==> config.mk <==
export PLATFORM = ihp-sg13g2
export DESIGN_NAME = hdlc_protocol_monitor
export DESIGN_NICKNAME = d
export VERILOG_FILES = /design/src/rtl/hdlc_chk_pkg.sv /design/src/rtl/hdlc_chk_delay.sv /design/src/rtl/hdlc_protocol_monitor.sv
export SDC_FILE = /design/constraint.sdc
export NUM_CORES = 1
export LEC_CHECK = 0
export BUFFER_PORTS_ARGS = -buffer_cell sg13g2_buf_2
export CAP_MARGIN = 20
export CORE_ASPECT_RATIO = 0.6
export CORE_MARGIN = 20
export CORE_UTILIZATION = 50
export DETAILED_ROUTE_END_ITERATION = 6
export HOLD_SLACK_MARGIN = 0.08
export PLACE_DENSITY = 0.75
export SLEW_MARGIN = 15
export SYNTH_ARGS = -nofsm -noshare
export SYNTH_HDL_FRONTEND = slang
export SYNTH_SLANG_ARGS = --single-unit
==> constraint.sdc <==
create_clock -name Clk -period 2.5 [get_ports Clk]
set_input_delay 0.25 -clock Clk [delete_from_list [all_inputs] [get_ports Clk]]
set_output_delay 0.25 -clock Clk [all_outputs]
set_load 0.01 [all_outputs]
==> src/rtl/hdlc_chk_pkg.sv <==
// Shared identifiers, bit patterns and helpers for the HDLC protocol monitor.
package hdlc_chk_pkg;

    typedef enum logic [2:0] {
        CHK_FLAG,
        CHK_ABORT,
        CHK_ABSIG,
        CHK_IDLE,
        CHK_TXABORT
    } chk_id_e;

    localparam int         NUM_CHK        = 5;
    localparam logic [7:0] FLAG_PAT       = 8'h7E;
    localparam logic [7:0] ABORT_PAT      = 8'h7F;
    localparam logic [2:0] ADDR_TXSC      = 3'd0;
    localparam int         TXSC_ABORT_BIT = 2;

    function automatic int popCnt(input logic [NUM_CHK-1:0] v);
        int n = 0;
        for (int i = 0; i < NUM_CHK; i++) n += int'(v[i]);
        return n;
    endfunction

endpackage

==> src/rtl/hdlc_chk_delay.sv <==
// Expectation shift line: a trigger entering now emerges as ExpNow LAT cycles later.
module hdlc_chk_delay #(
    parameter int LAT = 1
) (
    input  logic Clk,
    input  logic Rst,
    input  logic Trig,
    output logic ExpNow
);

    logic [LAT-1:0] vldPipe;

    always_ff @(posedge Clk or negedge Rst) begin
        if (!Rst) begin
            vldPipe <= '0;
        end else begin
            vldPipe[0] <= Trig;
            for (int i = 1; i < LAT; i++) vldPipe[i] <= vldPipe[i-1];
        end
    end

    assign ExpNow = vldPipe[LAT-1];

endmodule

==> src/rtl/hdlc_protocol_monitor.sv <==
// Passive HDLC checker: bit-level reference of flag/abort/idle/Tx-abort behaviour
// with per-check error pulses, sticky flags and saturating counters.
module hdlc_protocol_monitor
    import hdlc_chk_pkg::*;
#(
    parameter int                 FLAG_LAT    = 2,
    parameter int                 ABORT_LAT   = 2,
    parameter int                 TXABORT_LAT = 3,
    parameter int                 IDLE_LEN    = 8,
    parameter int                 CNT_W       = 16,
    parameter logic [NUM_CHK-1:0] CHK_EN      = 5'h1F
) (
    input  logic                            Clk,
    input  logic                            Rst,
    input  logic                            Clr,
    input  logic                            Rx,
    input  logic                            Rx_FlagDetect,
    input  logic                            Rx_AbortDetect,
    input  logic                            Rx_ValidFrame,
    input  logic                            Rx_AbortSignal,
    input  logic                            Tx,
    input  logic                            Tx_ValidFrame,
    input  logic                            WriteEnable,
    input  logic [2:0]                      Address,
    input  logic [7:0]                      Data_In,
    input  logic                            Tx_AbortedTrans,
    output logic [NUM_CHK-1:0]              ErrPulse,
    output logic [NUM_CHK-1:0]              ErrSticky,
    output logic [NUM_CHK-1:0][CNT_W-1:0]   ErrCnt,
    output logic [CNT_W-1:0]                ErrTotal
);

    localparam int               RUN_W    = $clog2(IDLE_LEN + 2);
    localparam logic [RUN_W-1:0] IDLE_MAX = RUN_W'(IDLE_LEN + 1);

    logic [7:0]                      hist;
    logic [3:0]                      sampCnt;
    logic                            histOk;
    logic [RUN_W-1:0]                idleRun;
    logic                            abortDetQ;
    logic [NUM_CHK-1:0]              trig, expNow, errNow;
    logic [NUM_CHK-1:0][CNT_W-1:0]   cntNext;
    logic [CNT_W-1:0]                cntBase, totBase;
    logic [CNT_W:0]                  totSum;
    logic                            unusedData;

    assign unusedData = ^{Data_In[7:3], Data_In[1:0]};
    assign histOk     = (sampCnt == 4'd8);

    always_ff @(posedge Clk or negedge Rst) begin
        if (!Rst) begin
            hist      <= '0;
            sampCnt   <= '0;
            idleRun   <= '0;
            abortDetQ <= 1'b0;
        end else begin
            hist      <= {hist[6:0], Rx};
            abortDetQ <= Rx_AbortDetect;
            if (!histOk) sampCnt <= sampCnt + 4'd1;
            if (Tx_ValidFrame)          idleRun <= '0;
            else if (idleRun != IDLE_MAX) idleRun <= idleRun + 1'b1;
        end
    end

    always_comb begin
        trig = '0;
        trig[CHK_FLAG]    = histOk && (hist == FLAG_PAT);
        trig[CHK_ABORT]   = histOk && (hist == ABORT_PAT);
        trig[CHK_ABSIG]   = Rx_AbortDetect && Rx_ValidFrame;
        trig[CHK_IDLE]    = (idleRun == IDLE_MAX);
        trig[CHK_TXABORT] = WriteEnable && (Address == ADDR_TXSC) && Data_In[TXSC_ABORT_BIT];
    end

    for (genvar k = 0; k < NUM_CHK; k++) begin : gChk
        localparam int LAT = (k == int'(CHK_FLAG))    ? FLAG_LAT    :
                             (k == int'(CHK_ABORT))   ? ABORT_LAT   :
                             (k == int'(CHK_TXABORT)) ? TXABORT_LAT : 1;
        hdlc_chk_delay #(.LAT(LAT)) uDelay (
            .Clk    (Clk),
            .Rst    (Rst),
            .Trig   (trig[k] && CHK_EN[k]),
            .ExpNow (expNow[k])
        );
    end

    // Abort must be a genuine rise: low one cycle before the due cycle, high on it.
    always_comb begin
        errNow = '0;
        errNow[CHK_FLAG]    = expNow[CHK_FLAG]    && !Rx_FlagDetect;
        errNow[CHK_ABORT]   = expNow[CHK_ABORT]   && !(Rx_AbortDetect && !abortDetQ);
        errNow[CHK_ABSIG]   = expNow[CHK_ABSIG]   && !Rx_AbortSignal;
        errNow[CHK_IDLE]    = expNow[CHK_IDLE]    && !Tx;
        errNow[CHK_TXABORT] = expNow[CHK_TXABORT] && !Tx_AbortedTrans;
    end

    // Clear takes effect before the same-cycle failure is counted.
    always_comb begin
        cntNext = '0;
        cntBase = '0;
        for (int k = 0; k < NUM_CHK; k++) begin
            cntBase    = Clr ? '0 : ErrCnt[k];
            cntNext[k] = (errNow[k] && (cntBase != '1)) ? cntBase + 1'b1 : cntBase;
        end
        totBase = Clr ? '0 : ErrTotal;
        totSum  = {1'b0, totBase} + (CNT_W+1)'(popCnt(errNow));
    end

    always_ff @(posedge Clk or negedge Rst) begin
        if (!Rst) begin
            ErrPulse  <= '0;
            ErrSticky <= '0;
            ErrCnt    <= '0;
            ErrTotal  <= '0;
        end else begin
            ErrPulse  <= errNow;
            ErrSticky <= (Clr ? '0 : ErrSticky) | errNow;
            ErrCnt    <= cntNext;
            ErrTotal  <= totSum[CNT_W] ? '1 : totSum[CNT_W-1:0];
        end
    end

endmodule

==> flow_metrics.tcl, run 1 <==
set metrics [dict create \
    outcome "finished with violations" \
    violations "fanout limit" \
    yosysMostFrequentCell "dfrbpq_1" \
    core_mm2 0.0212 \
    cts.repair_timing.setup_buffer_count 0 \
    cp_common_cell "nor4_2" \
    clock_skew_ps 10.8 \
    overflow 0 \
    drt_iter0_drc 209 \
    root_buffer "buf_8" \
    fin_crit_sh 0.829 \
    track_usage 0.0811 \
    antenna_found_initial 0 \
    syn_avg_cell_area_um2 18.7 \
    dieArea_mm2 0.0364 \
    routed_wl_um 21900 \
    grt_pass1_vias 5087 \
    initial_core_util 0.530 \
    powerDensity_mw_per_mm2 405 \
    fmax_mhz 482 \
    htreeDepth 5 \
    grt_first_pass_wirelength_um 34400 \
    synth_fp_nets 622 \
    synth_top_area_share 0.577 \
    crit_chain "dlygate4sd3_1 -> buf_2 -> nand2b_1 -> and4_1 -> mux2_1 -> nor4_2 -> a221oi_1 -> nor4_2 -> nand4_1 -> buf_1 -> o21ai_1" \
    post-synth-top-area-cell "dfrbpq_1" \
    crit_family "simple AND/OR/NAND/NOR gates" \
    path_clk_slew_ps 20 \
    syn_to_final_growth_pct 24.5 \
    finalHoldViolations 0 \
    cts_buffers 49 \
    die_x_um 233 \
    io-pin-count 129 \
    multi_input_area_mm2 0.00427 \
    arrival_ps 2300 \
    synth_ff_type "dfrbpq_1" \
    critPathMaxStageDelay_ps 350 \
    dp_hpwl_um 16800 \
    first_pass_iters 4 \
    min_period_ps 2070 \
    grt_setup_unrepaired "false" \
    numPortBuffers 121 \
    synth.distinct_cells 34 \
    tapCellCount 0 \
    setup_violations 0 \
    wl_per_cell_um 27.6 \
    regArea_mm2 0.00647 \
    synth-seq-cells 132 \
    synth.top_cells.by_count "dfrbpq_1, nor2_1, nand2_1" \
    nFillCells 992 \
    start_kind "primary input" \
    cts.sinks 132 \
    finalCoreUtilization 0.660 \
    maxCapViolCount 0 \
    tns_ps 0 \
    cp_num_buf_inv 3 \
    ant_nets 0 \
    leakage_nw 551 \
    path_max_fanout 6 \
    slew_violations 0 \
    synth_area_mm2 0.0112 \
    vias_per_cell 5.95 \
    vdd_drop_max_v 0.00862 \
    vias 4718 \
    synth_cells 599 \
    n_antenna_cell 0 \
    place.gp.congestion 0.536 \
    nNetsFinal 814 \
    ys_warn_count 1 \
    max-slew-margin-rel 0.844 \
    synth_area_leaders "dfrbpq_1, xnor2_1, xor2_1" \
    grt_max_degree 17 \
    cts_buffer_depth 3 \
    clk_latency_ps 370 \
    cp-end-kind "flip-flop" \
    layout-drive-gt1-share 0.228 \
    cts_tree "done" \
    drv_fanout 1 \
    drc 0 \
    ys_seq_area_frac 0.577 \
    die_h_um 156 \
    path_depth 11 \
    worstPathRequired_ps 2730 \
    cp_slowest_cell "dlygate4sd3_1" \
    worstMarginPinSlew_ps 391 \
    min_path_type "primary input to async pin" \
    critical_path_class "primary input to flip-flop" \
    r2r_cells 10 \
    rows 29 \
]
-- repair_timing --
item / CTS / global route
gates resized for setup: 0 / 0
setup endpoints to repair: 0 / 0
hold buffers: 6 / 0
hold endpoints to repair: 8 / 0
-- cells by family after synthesis --
kind of cell,synth area share
and+or+nand+nor,0.218
DFF,0.577
xor gates and xnor gates,0.119
buffers and inverters,0.0419
AOI/OAI and AO/OA,0.0411
muxes,0.00324
-- per-stage QoR --
| step | hold WS [ps] | total power [mW] | instances | area [µm²] | setup WS, ps |
|---|---|---|---|---|---|
| 6_report | 128 | 5.65 | 793 | 14000 | 427 |
| 5_1_grt | 103 | 5.78 | 793 | 14000 | 241 |
| 4_1_cts | 104 | 5.68 | 793 | 14000 | 422 |
| 3_5_place_dp | 186 | 3.01 | 734 | 12300 | 236 |
| 3_3_place_gp | 186 | 3.00 | 734 | 12300 | 350 |
| 2_1_floorplan | 184 | 2.95 | 599 | 11200 | 586 |
-- cells in the final DEF (no fill, tap or decap), drive strengths merged, types with 4 or more instances in the layout --
| cell | instances |
|---|---|
| a21o | 9 |
| a21oi | 13 |
| a221oi | 5 |
| and2 | 24 |
| and3 | 8 |
| and4 | 7 |
| buf | 214 |
| dfrbpq | 132 |
| dlygate4sd3 | 6 |
| inv | 32 |
| nand2 | 60 |
| nand2b | 12 |
| nand3 | 27 |
| nand3b | 4 |
| nand4 | 21 |
| nor2 | 63 |
| nor2b | 15 |
| nor3 | 17 |
| nor4 | 9 |
| o21ai | 16 |
| xnor2 | 53 |
| xor2 | 39 |
-- worst paths after layout --
kind                                                      from                             endpoint  slack, ps
max                                             Rx_AbortDetect                ErrTotal[9]$_DFF_PN0_        430
min                                                        Rst                 ErrCnt[69]$_DFF_PN0_        130
max reg2reg                    gChk[3].uDelay.ExpNow$_DFF_PN0_                ErrTotal[9]$_DFF_PN0_        440
min reg2reg                gChk[4].uDelay.vldPipe[0]$_DFF_PN0_  gChk[4].uDelay.vldPipe[1]$_DFF_PN0_        190
max in group asynchronous                                  Rst                 ErrCnt[57]$_DFF_PN0_       1620
min in group Clk                                           Clr                 ErrCnt[66]$_DFF_PN0_        140
-- sequential cells by signal (all words and copies together) (netlist names) --
register             flops
ErrCnt                  80
gChk.uDelay.ExpNow       2
ErrSticky                5
idleRun                  4
abortDetQ                1
sampCnt                  4
gChk.uDelay.vldPipe      7
hist                     8
ErrPulse                 5
ErrTotal                16
-- area by class of cell --
type	count	area share
clock inverters	4	0.00156
flip-flops and latches	132	0.463
clock buffers	49	0.108
multi-input cells	409	0.306
repair buffers	171	0.109
inverters	28	0.0122
-- per-layer routing --
layer	part of all wire	GRT usage	wire, µm	up-vias
Metal5	0.0016	0	34	-
Metal4	0.015	0.000862	335	2
Metal3	0.45	0.133	9950	69
Metal2	0.53	0.198	11500	2165
Metal1	-	-	-	2482
-- report_power, final --
part	switching, mW	internal [mW]	total, mW
registers	0.00966	2.88	2.89
logic	0.0668	0.0364	0.103
clock network	0.768	1.90	2.67
total	0.844	4.81	5.65
No activity file was read; power rests on OpenSTA's default activity.
==> run 2: changes to the inputs <==
PLACE_DENSITY = 0.78   (was 0.75)
clock period = 1.7 ns   (was 2.5 ns; I/O delays follow)
==> flow_metrics.tcl, run 2 (synthesis results as in run 1) <==
set metrics [dict create \
    io-pin-count 129 \
    nNetsFinal 861 \
    core_mm2 0.0212 \
    dp_hpwl_um 17200 \
    cp-end-kind "flip-flop" \
    setup_violations 4 \
    vias_per_cell 5.89 \
    layout-drive-gt1-share 0.236 \
    final_common_cell "buf_2" \
    initial_core_util 0.530 \
    nFillCells 962 \
    cts_buffer_depth 3 \
    fmax_mhz 581 \
    place.gp.congestion 0.535 \
    grt_pass1_vias 5256 \
    largest_reg_flops 80 \
    root_buffer "buf_8" \
    worstMarginPinSlew_ps 282 \
    tapCellCount 0 \
    cp_common_cell "buf_1" \
    first_pass_iters 4 \
    placed_area_mm2 0.0127 \
    cp_slowest_cell "dfrbpq_1" \
    max_flop_register "ErrCnt" \
    final_cell_mix "buf_2, dfrbpq_1, buf_1, nor2_1, nand2_1" \
    start_kind "flip-flop" \
    critical_path_class "flip-flop to flip-flop" \
    syn_to_final_growth_pct 28.2 \
    min_path_type "primary input to flip-flop" \
    finalHoldViolations 0 \
    numPortBuffers 121 \
    grt_setup_unrepaired "true" \
    clock_skew_ps 9.04 \
    antenna_found_initial 0 \
    worst_hold_slack_ps 119 \
    max-slew-margin-rel 0.887 \
    grt_max_degree 17 \
    worstPathRequired_ps 1940 \
    leakage_nw 536 \
    drc 0 \
    track_usage 0.0842 \
    vdd_drop_max_v 0.0103 \
    n_antenna_cell 0 \
    cts_buffers 49 \
    min_period_ps 1720 \
    slew_violations 0 \
    crit_chain "nand2b_2 -> buf_1 -> a221oi_1 -> buf_1 -> o21ai_1 -> a22oi_1 -> a221oi_1 -> nor4_2 -> buf_2 -> buf_1 -> and4_1 -> nor3_1" \
    cp_num_buf_inv 4 \
    outcome "finished with violations" \
    crit_family "simple AND/OR/NAND/NOR gates" \
    arrival_ps 1960 \
    dp_cells 776 \
    clk_latency_ps 370 \
    critPathMaxStageDelay_ps 180 \
    fin_crit_sh 1.01 \
    violations "fanout limit, setup timing" \
    powerDensity_mw_per_mm2 581 \
    top_regs "ErrCnt x80, ErrTotal x16, hist x8" \
    layout.cells.non_filler 840 \
    ant_nets 0 \
    fin_area_mm2 0.0144 \
    grt_first_pass_wirelength_um 35800 \
    die_x_um 233 \
    die_h_um 156 \
    vias 4951 \
    maxCapViolCount 0 \
    htreeDepth 5 \
    overflow 0 \
    path_max_fanout 5 \
    dieArea_mm2 0.0364 \
    drt_iter0_drc 256 \
    routed_wl_um 22700 \
    fin_ws_ps -20.7 \
    path_clk_slew_ps 30 \
    cts_tree "done" \
    rows 29 \
    drv_fanout 1 \
    cts.sinks 132 \
    wl_per_cell_um 27.1 \
]
[run 2: worst register-to-register path, stage by stage (launching register included)]
cell      delay, ps
dfrbpq_1        180
nand2b_2        130
buf_1           120
a221oi_1        150
buf_1           120
o21ai_1          90
a22oi_1          90
a221oi_1        140
nor4_2          150
buf_2           150
buf_1            80
and4_1          160
nor3_1           40
[run 2: power breakdown]
group	internal (mW)	switching (mW)
Combinational	0.0608	0.102
Clock	2.79	1.15
Sequential	4.23	0.0136
Total	7.08	1.26
[run 2: area by class of cell]
class / count / area [µm²] / share of cell area
timing repair buffer: 218 / 1920 / 0.134
clock buffer: 49 / 1500 / 0.105
clock inverter: 4 / 21.8 / 0.00152
sequential: 132 / 6470 / 0.450
inverter: 28 / 171 / 0.0119
multi-input combinational: 409 / 4280 / 0.298
[run 2: per-layer routing]
metal | vias up | GRT usage | wire [µm]
Metal1 | 2570 | - | -
Metal2 | 2283 | 0.208 | 12100
Metal3 | 95 | 0.137 | 10200
Metal4 | 3 | 0.000369 | 368
Metal5 | - | 0 | 29
[run 2: worst paths after layout]
check,startpoint,depth (start not counted),slack (ps),to
max,gChk[3].uDelay.ExpNow$_DFF_PN0_,12,-20,ErrTotal[13]$_DFF_PN0_
min,Rx_AbortSignal,3,120,ErrPulse[2]$_DFF_PN0_
max reg2reg,gChk[3].uDelay.ExpNow$_DFF_PN0_,12,-20,ErrTotal[13]$_DFF_PN0_
min reg2reg,gChk[4].uDelay.vldPipe[1]$_DFF_PN0_,0,190,gChk[4].uDelay.vldPipe[2]$_DFF_PN0_
max in group asynchronous,Rst,4,770,ErrCnt[68]$_DFF_PN0_
min in group asynchronous,Rst,2,450,sampCnt[3]$_DFFE_PN0N_
[run 2: metrics by stage]
step | power (mW) | setup WS (ps) | util | TNS (ps)
floorplan | 4.33 | -75.6 | - | -716
global placement | 4.42 | -87.0 | 0.599 | -919
detailed placement | 4.43 | -189 | 0.599 | -2100
CTS | 8.37 | -23.8 | 0.679 | -69.0
global route | 8.55 | -138 | 0.679 | -1930
finish | 8.34 | -20.7 | 0.679 | -76.8
[run 2: timing repair]
item / in CTS / in global routing
hold endpoints to repair: 9 / 0
pin swaps: 7 / 3
setup buffers: 4 / 1
gates resized for setup: 3 / 3
endpoints found under the setup margin: 16 / 16
hold buffers: 7 / 0
==> run 3: changes to the inputs <==
RECOVER_POWER = 50   (was unset)
==> flow_metrics.tcl, run 3 (synthesis results as in run 1) <==
set metrics [dict create \
    outcome "finished with violations" \
    violations "fanout limit, setup timing" \
    die_x_um 233 \
    r2r_setup_slack_ps -20 \
    leakage_nw 534 \
    r2r-end "ErrTotal[13]$_DFF_PN0_" \
    path_max_fanout 5 \
    power_frac_seq 0.509 \
    drt_iter0_drc 247 \
    powerDensity_mw_per_mm2 587 \
    slew_violations 0 \
    worstHoldStart "Rx_AbortSignal" \
    fmax_mhz 582 \
    wl_per_cell_um 27.0 \
    cts_tree "done" \
    final_cell_mix "buf_1, dfrbpq_1, nor2_1, buf_2, nand2_1" \
    worstPathRequired_ps 1940 \
    track_usage 0.0842 \
    min_period_ps 1720 \
    layout-drive-gt1-share 0.145 \
    cts_buffer_depth 3 \
    max-slew-margin-rel 0.884 \
    dieArea_mm2 0.0364 \
    clock_skew_ps 9.04 \
    layout.cells.non_filler 840 \
    vdd_drop_max_v 0.0122 \
    worstHoldPathCells 3 \
    crit_chain "nand2b_2 -> buf_1 -> a221oi_1 -> buf_1 -> o21ai_1 -> a22oi_1 -> a221oi_1 -> nor4_2 -> buf_2 -> buf_1 -> and4_1 -> nor3_1" \
    arrival_ps 1950 \
    cp-end-kind "flip-flop" \
    max_flop_register "ErrCnt" \
    clkPwrFrac 0.472 \
    vias_per_cell 5.88 \
    finalHoldViolations 0 \
    fin_ws_ps -16.8 \
    grt_pass1_vias 5256 \
    drv_fanout 1 \
    first_pass_iters 4 \
    largest_reg_flops 80 \
    top_regs "ErrCnt x80, ErrTotal x16, hist x8" \
    grt_setup_unrepaired "true" \
    nNetsFinal 861 \
    critical_path_class "flip-flop to flip-flop" \
    setup_violations 4 \
    rows 29 \
    cp_common_cell "buf_1" \
    cts.sinks 132 \
    antenna_found_initial 0 \
    ant_nets 0 \
    clk_latency_ps 370 \
    core_mm2 0.0212 \
    die_h_um 156 \
    cp_num_buf_inv 4 \
    crit_family "simple AND/OR/NAND/NOR gates" \
    dp_cells 776 \
    intPower_mw 7.08 \
    dp_hpwl_um 17200 \
    n_antenna_cell 0 \
    fin_crit_sh 1.01 \
    grt_first_pass_wirelength_um 35800 \
    htreeDepth 5 \
    routed_wl_um 22700 \
    tns_ps -59.5 \
    tapCellCount 0 \
    min_path_type "primary input to flip-flop" \
    drc 0 \
    place.gp.congestion 0.535 \
    io-pin-count 129 \
    worstMarginPinSlew_ps 290 \
    switchingPower_mw 1.26 \
    critPathMaxStageDelay_ps 180 \
    start_kind "flip-flop" \
    combPwrFrac 0.019 \
    p_sw_frac 0.151 \
    initial_core_util 0.530 \
    worst_hold_slack_ps 118 \
    vias 4939 \
    finalPower_mw 8.34 \
    grt_max_degree 17 \
    r2r-start "gChk[3].uDelay.ExpNow$_DFF_PN0_" \
    syn_to_final_growth_pct 26.7 \
    overflow 0 \
    maxCapViolCount 0 \
    cts_buffers 49 \
    numPortBuffers 121 \
    cp_slowest_cell "dfrbpq_1" \
    final_common_cell "buf_1" \
    r2r_cells 12 \
    root_buffer "buf_8" \
    path_clk_slew_ps 30 \
    hold_path_end "ErrPulse[2]$_DFF_PN0_" \
]
-- run 3: how the worst max path moves through the flow --
stage                               startpoint                      to  slack, ps  cells after the start
4_1_cts        gChk[3].uDelay.ExpNow$_DFF_PN0_  ErrTotal[15]$_DFF_PN0_        -20                     10
6_report       gChk[3].uDelay.ExpNow$_DFF_PN0_  ErrTotal[13]$_DFF_PN0_        -20                     12
3_5_place_dp                                Tx  ErrTotal[15]$_DFF_PN0_       -190                     11
2_1_floorplan                               Tx  ErrTotal[10]$_DFF_PN0_        -80                     12
5_1_grt        gChk[3].uDelay.ExpNow$_DFF_PN0_   ErrTotal[7]$_DFF_PN0_       -140                     10
3_3_place_gp                                Tx  ErrTotal[15]$_DFF_PN0_        -90                     11
-- run 3: timing repair --
action / 4_1_cts / 5_1_grt
endpoints found under the setup margin: 16 / 16
hold endpoints to repair: 9 / 0
pin swaps: 7 / 3
resized for setup: 3 / 3
hold buffers: 7 / 0
setup buffers: 4 / 1
-- run 3: power groups by stage --
stage          registers (mW)  logic, mW  clock network (mW)
4_1_cts                  4.24      0.165                3.96
3_5_place_dp             4.28      0.154                   0
2_1_floorplan            4.28     0.0565                   0
6_report                 4.24      0.157                3.94
3_3_place_gp             4.27      0.150                   0
5_1_grt                  4.24      0.174                4.12
-- run 3: stage by stage --
stage / util / setup WS, ps / cell area, µm²
2_1_floorplan: - / -75.6 / 11200
3_3_place_gp: 0.599 / -87.0 / 12700
3_5_place_dp: 0.599 / -189 / 12700
4_1_cts: 0.679 / -23.8 / 14400
5_1_grt: 0.672 / -138 / 14200
6_report: 0.672 / -16.8 / 14200
-- run 3: area by class of cell --
cell class,instances,area [µm²]
Clock buffer,49,1500
Clock inverter,4,21.8
Fill cell,1005,6950
Inverter,28,171
Multi-Input combinational cell,409,4280
Sequential cell,132,6470
Timing Repair Buffer,218,1760
-- run 3: worst min-delay path: stages --
cell      delay, ps
buf_2            60
nand2b_1        130
inv_1            80
-- run 3: metal layers --
layer	global-route usage	wire length (µm)
Metal5	0	0
Metal4	0.000369	384
Metal3	0.137	10200
Metal2	0.208	12100
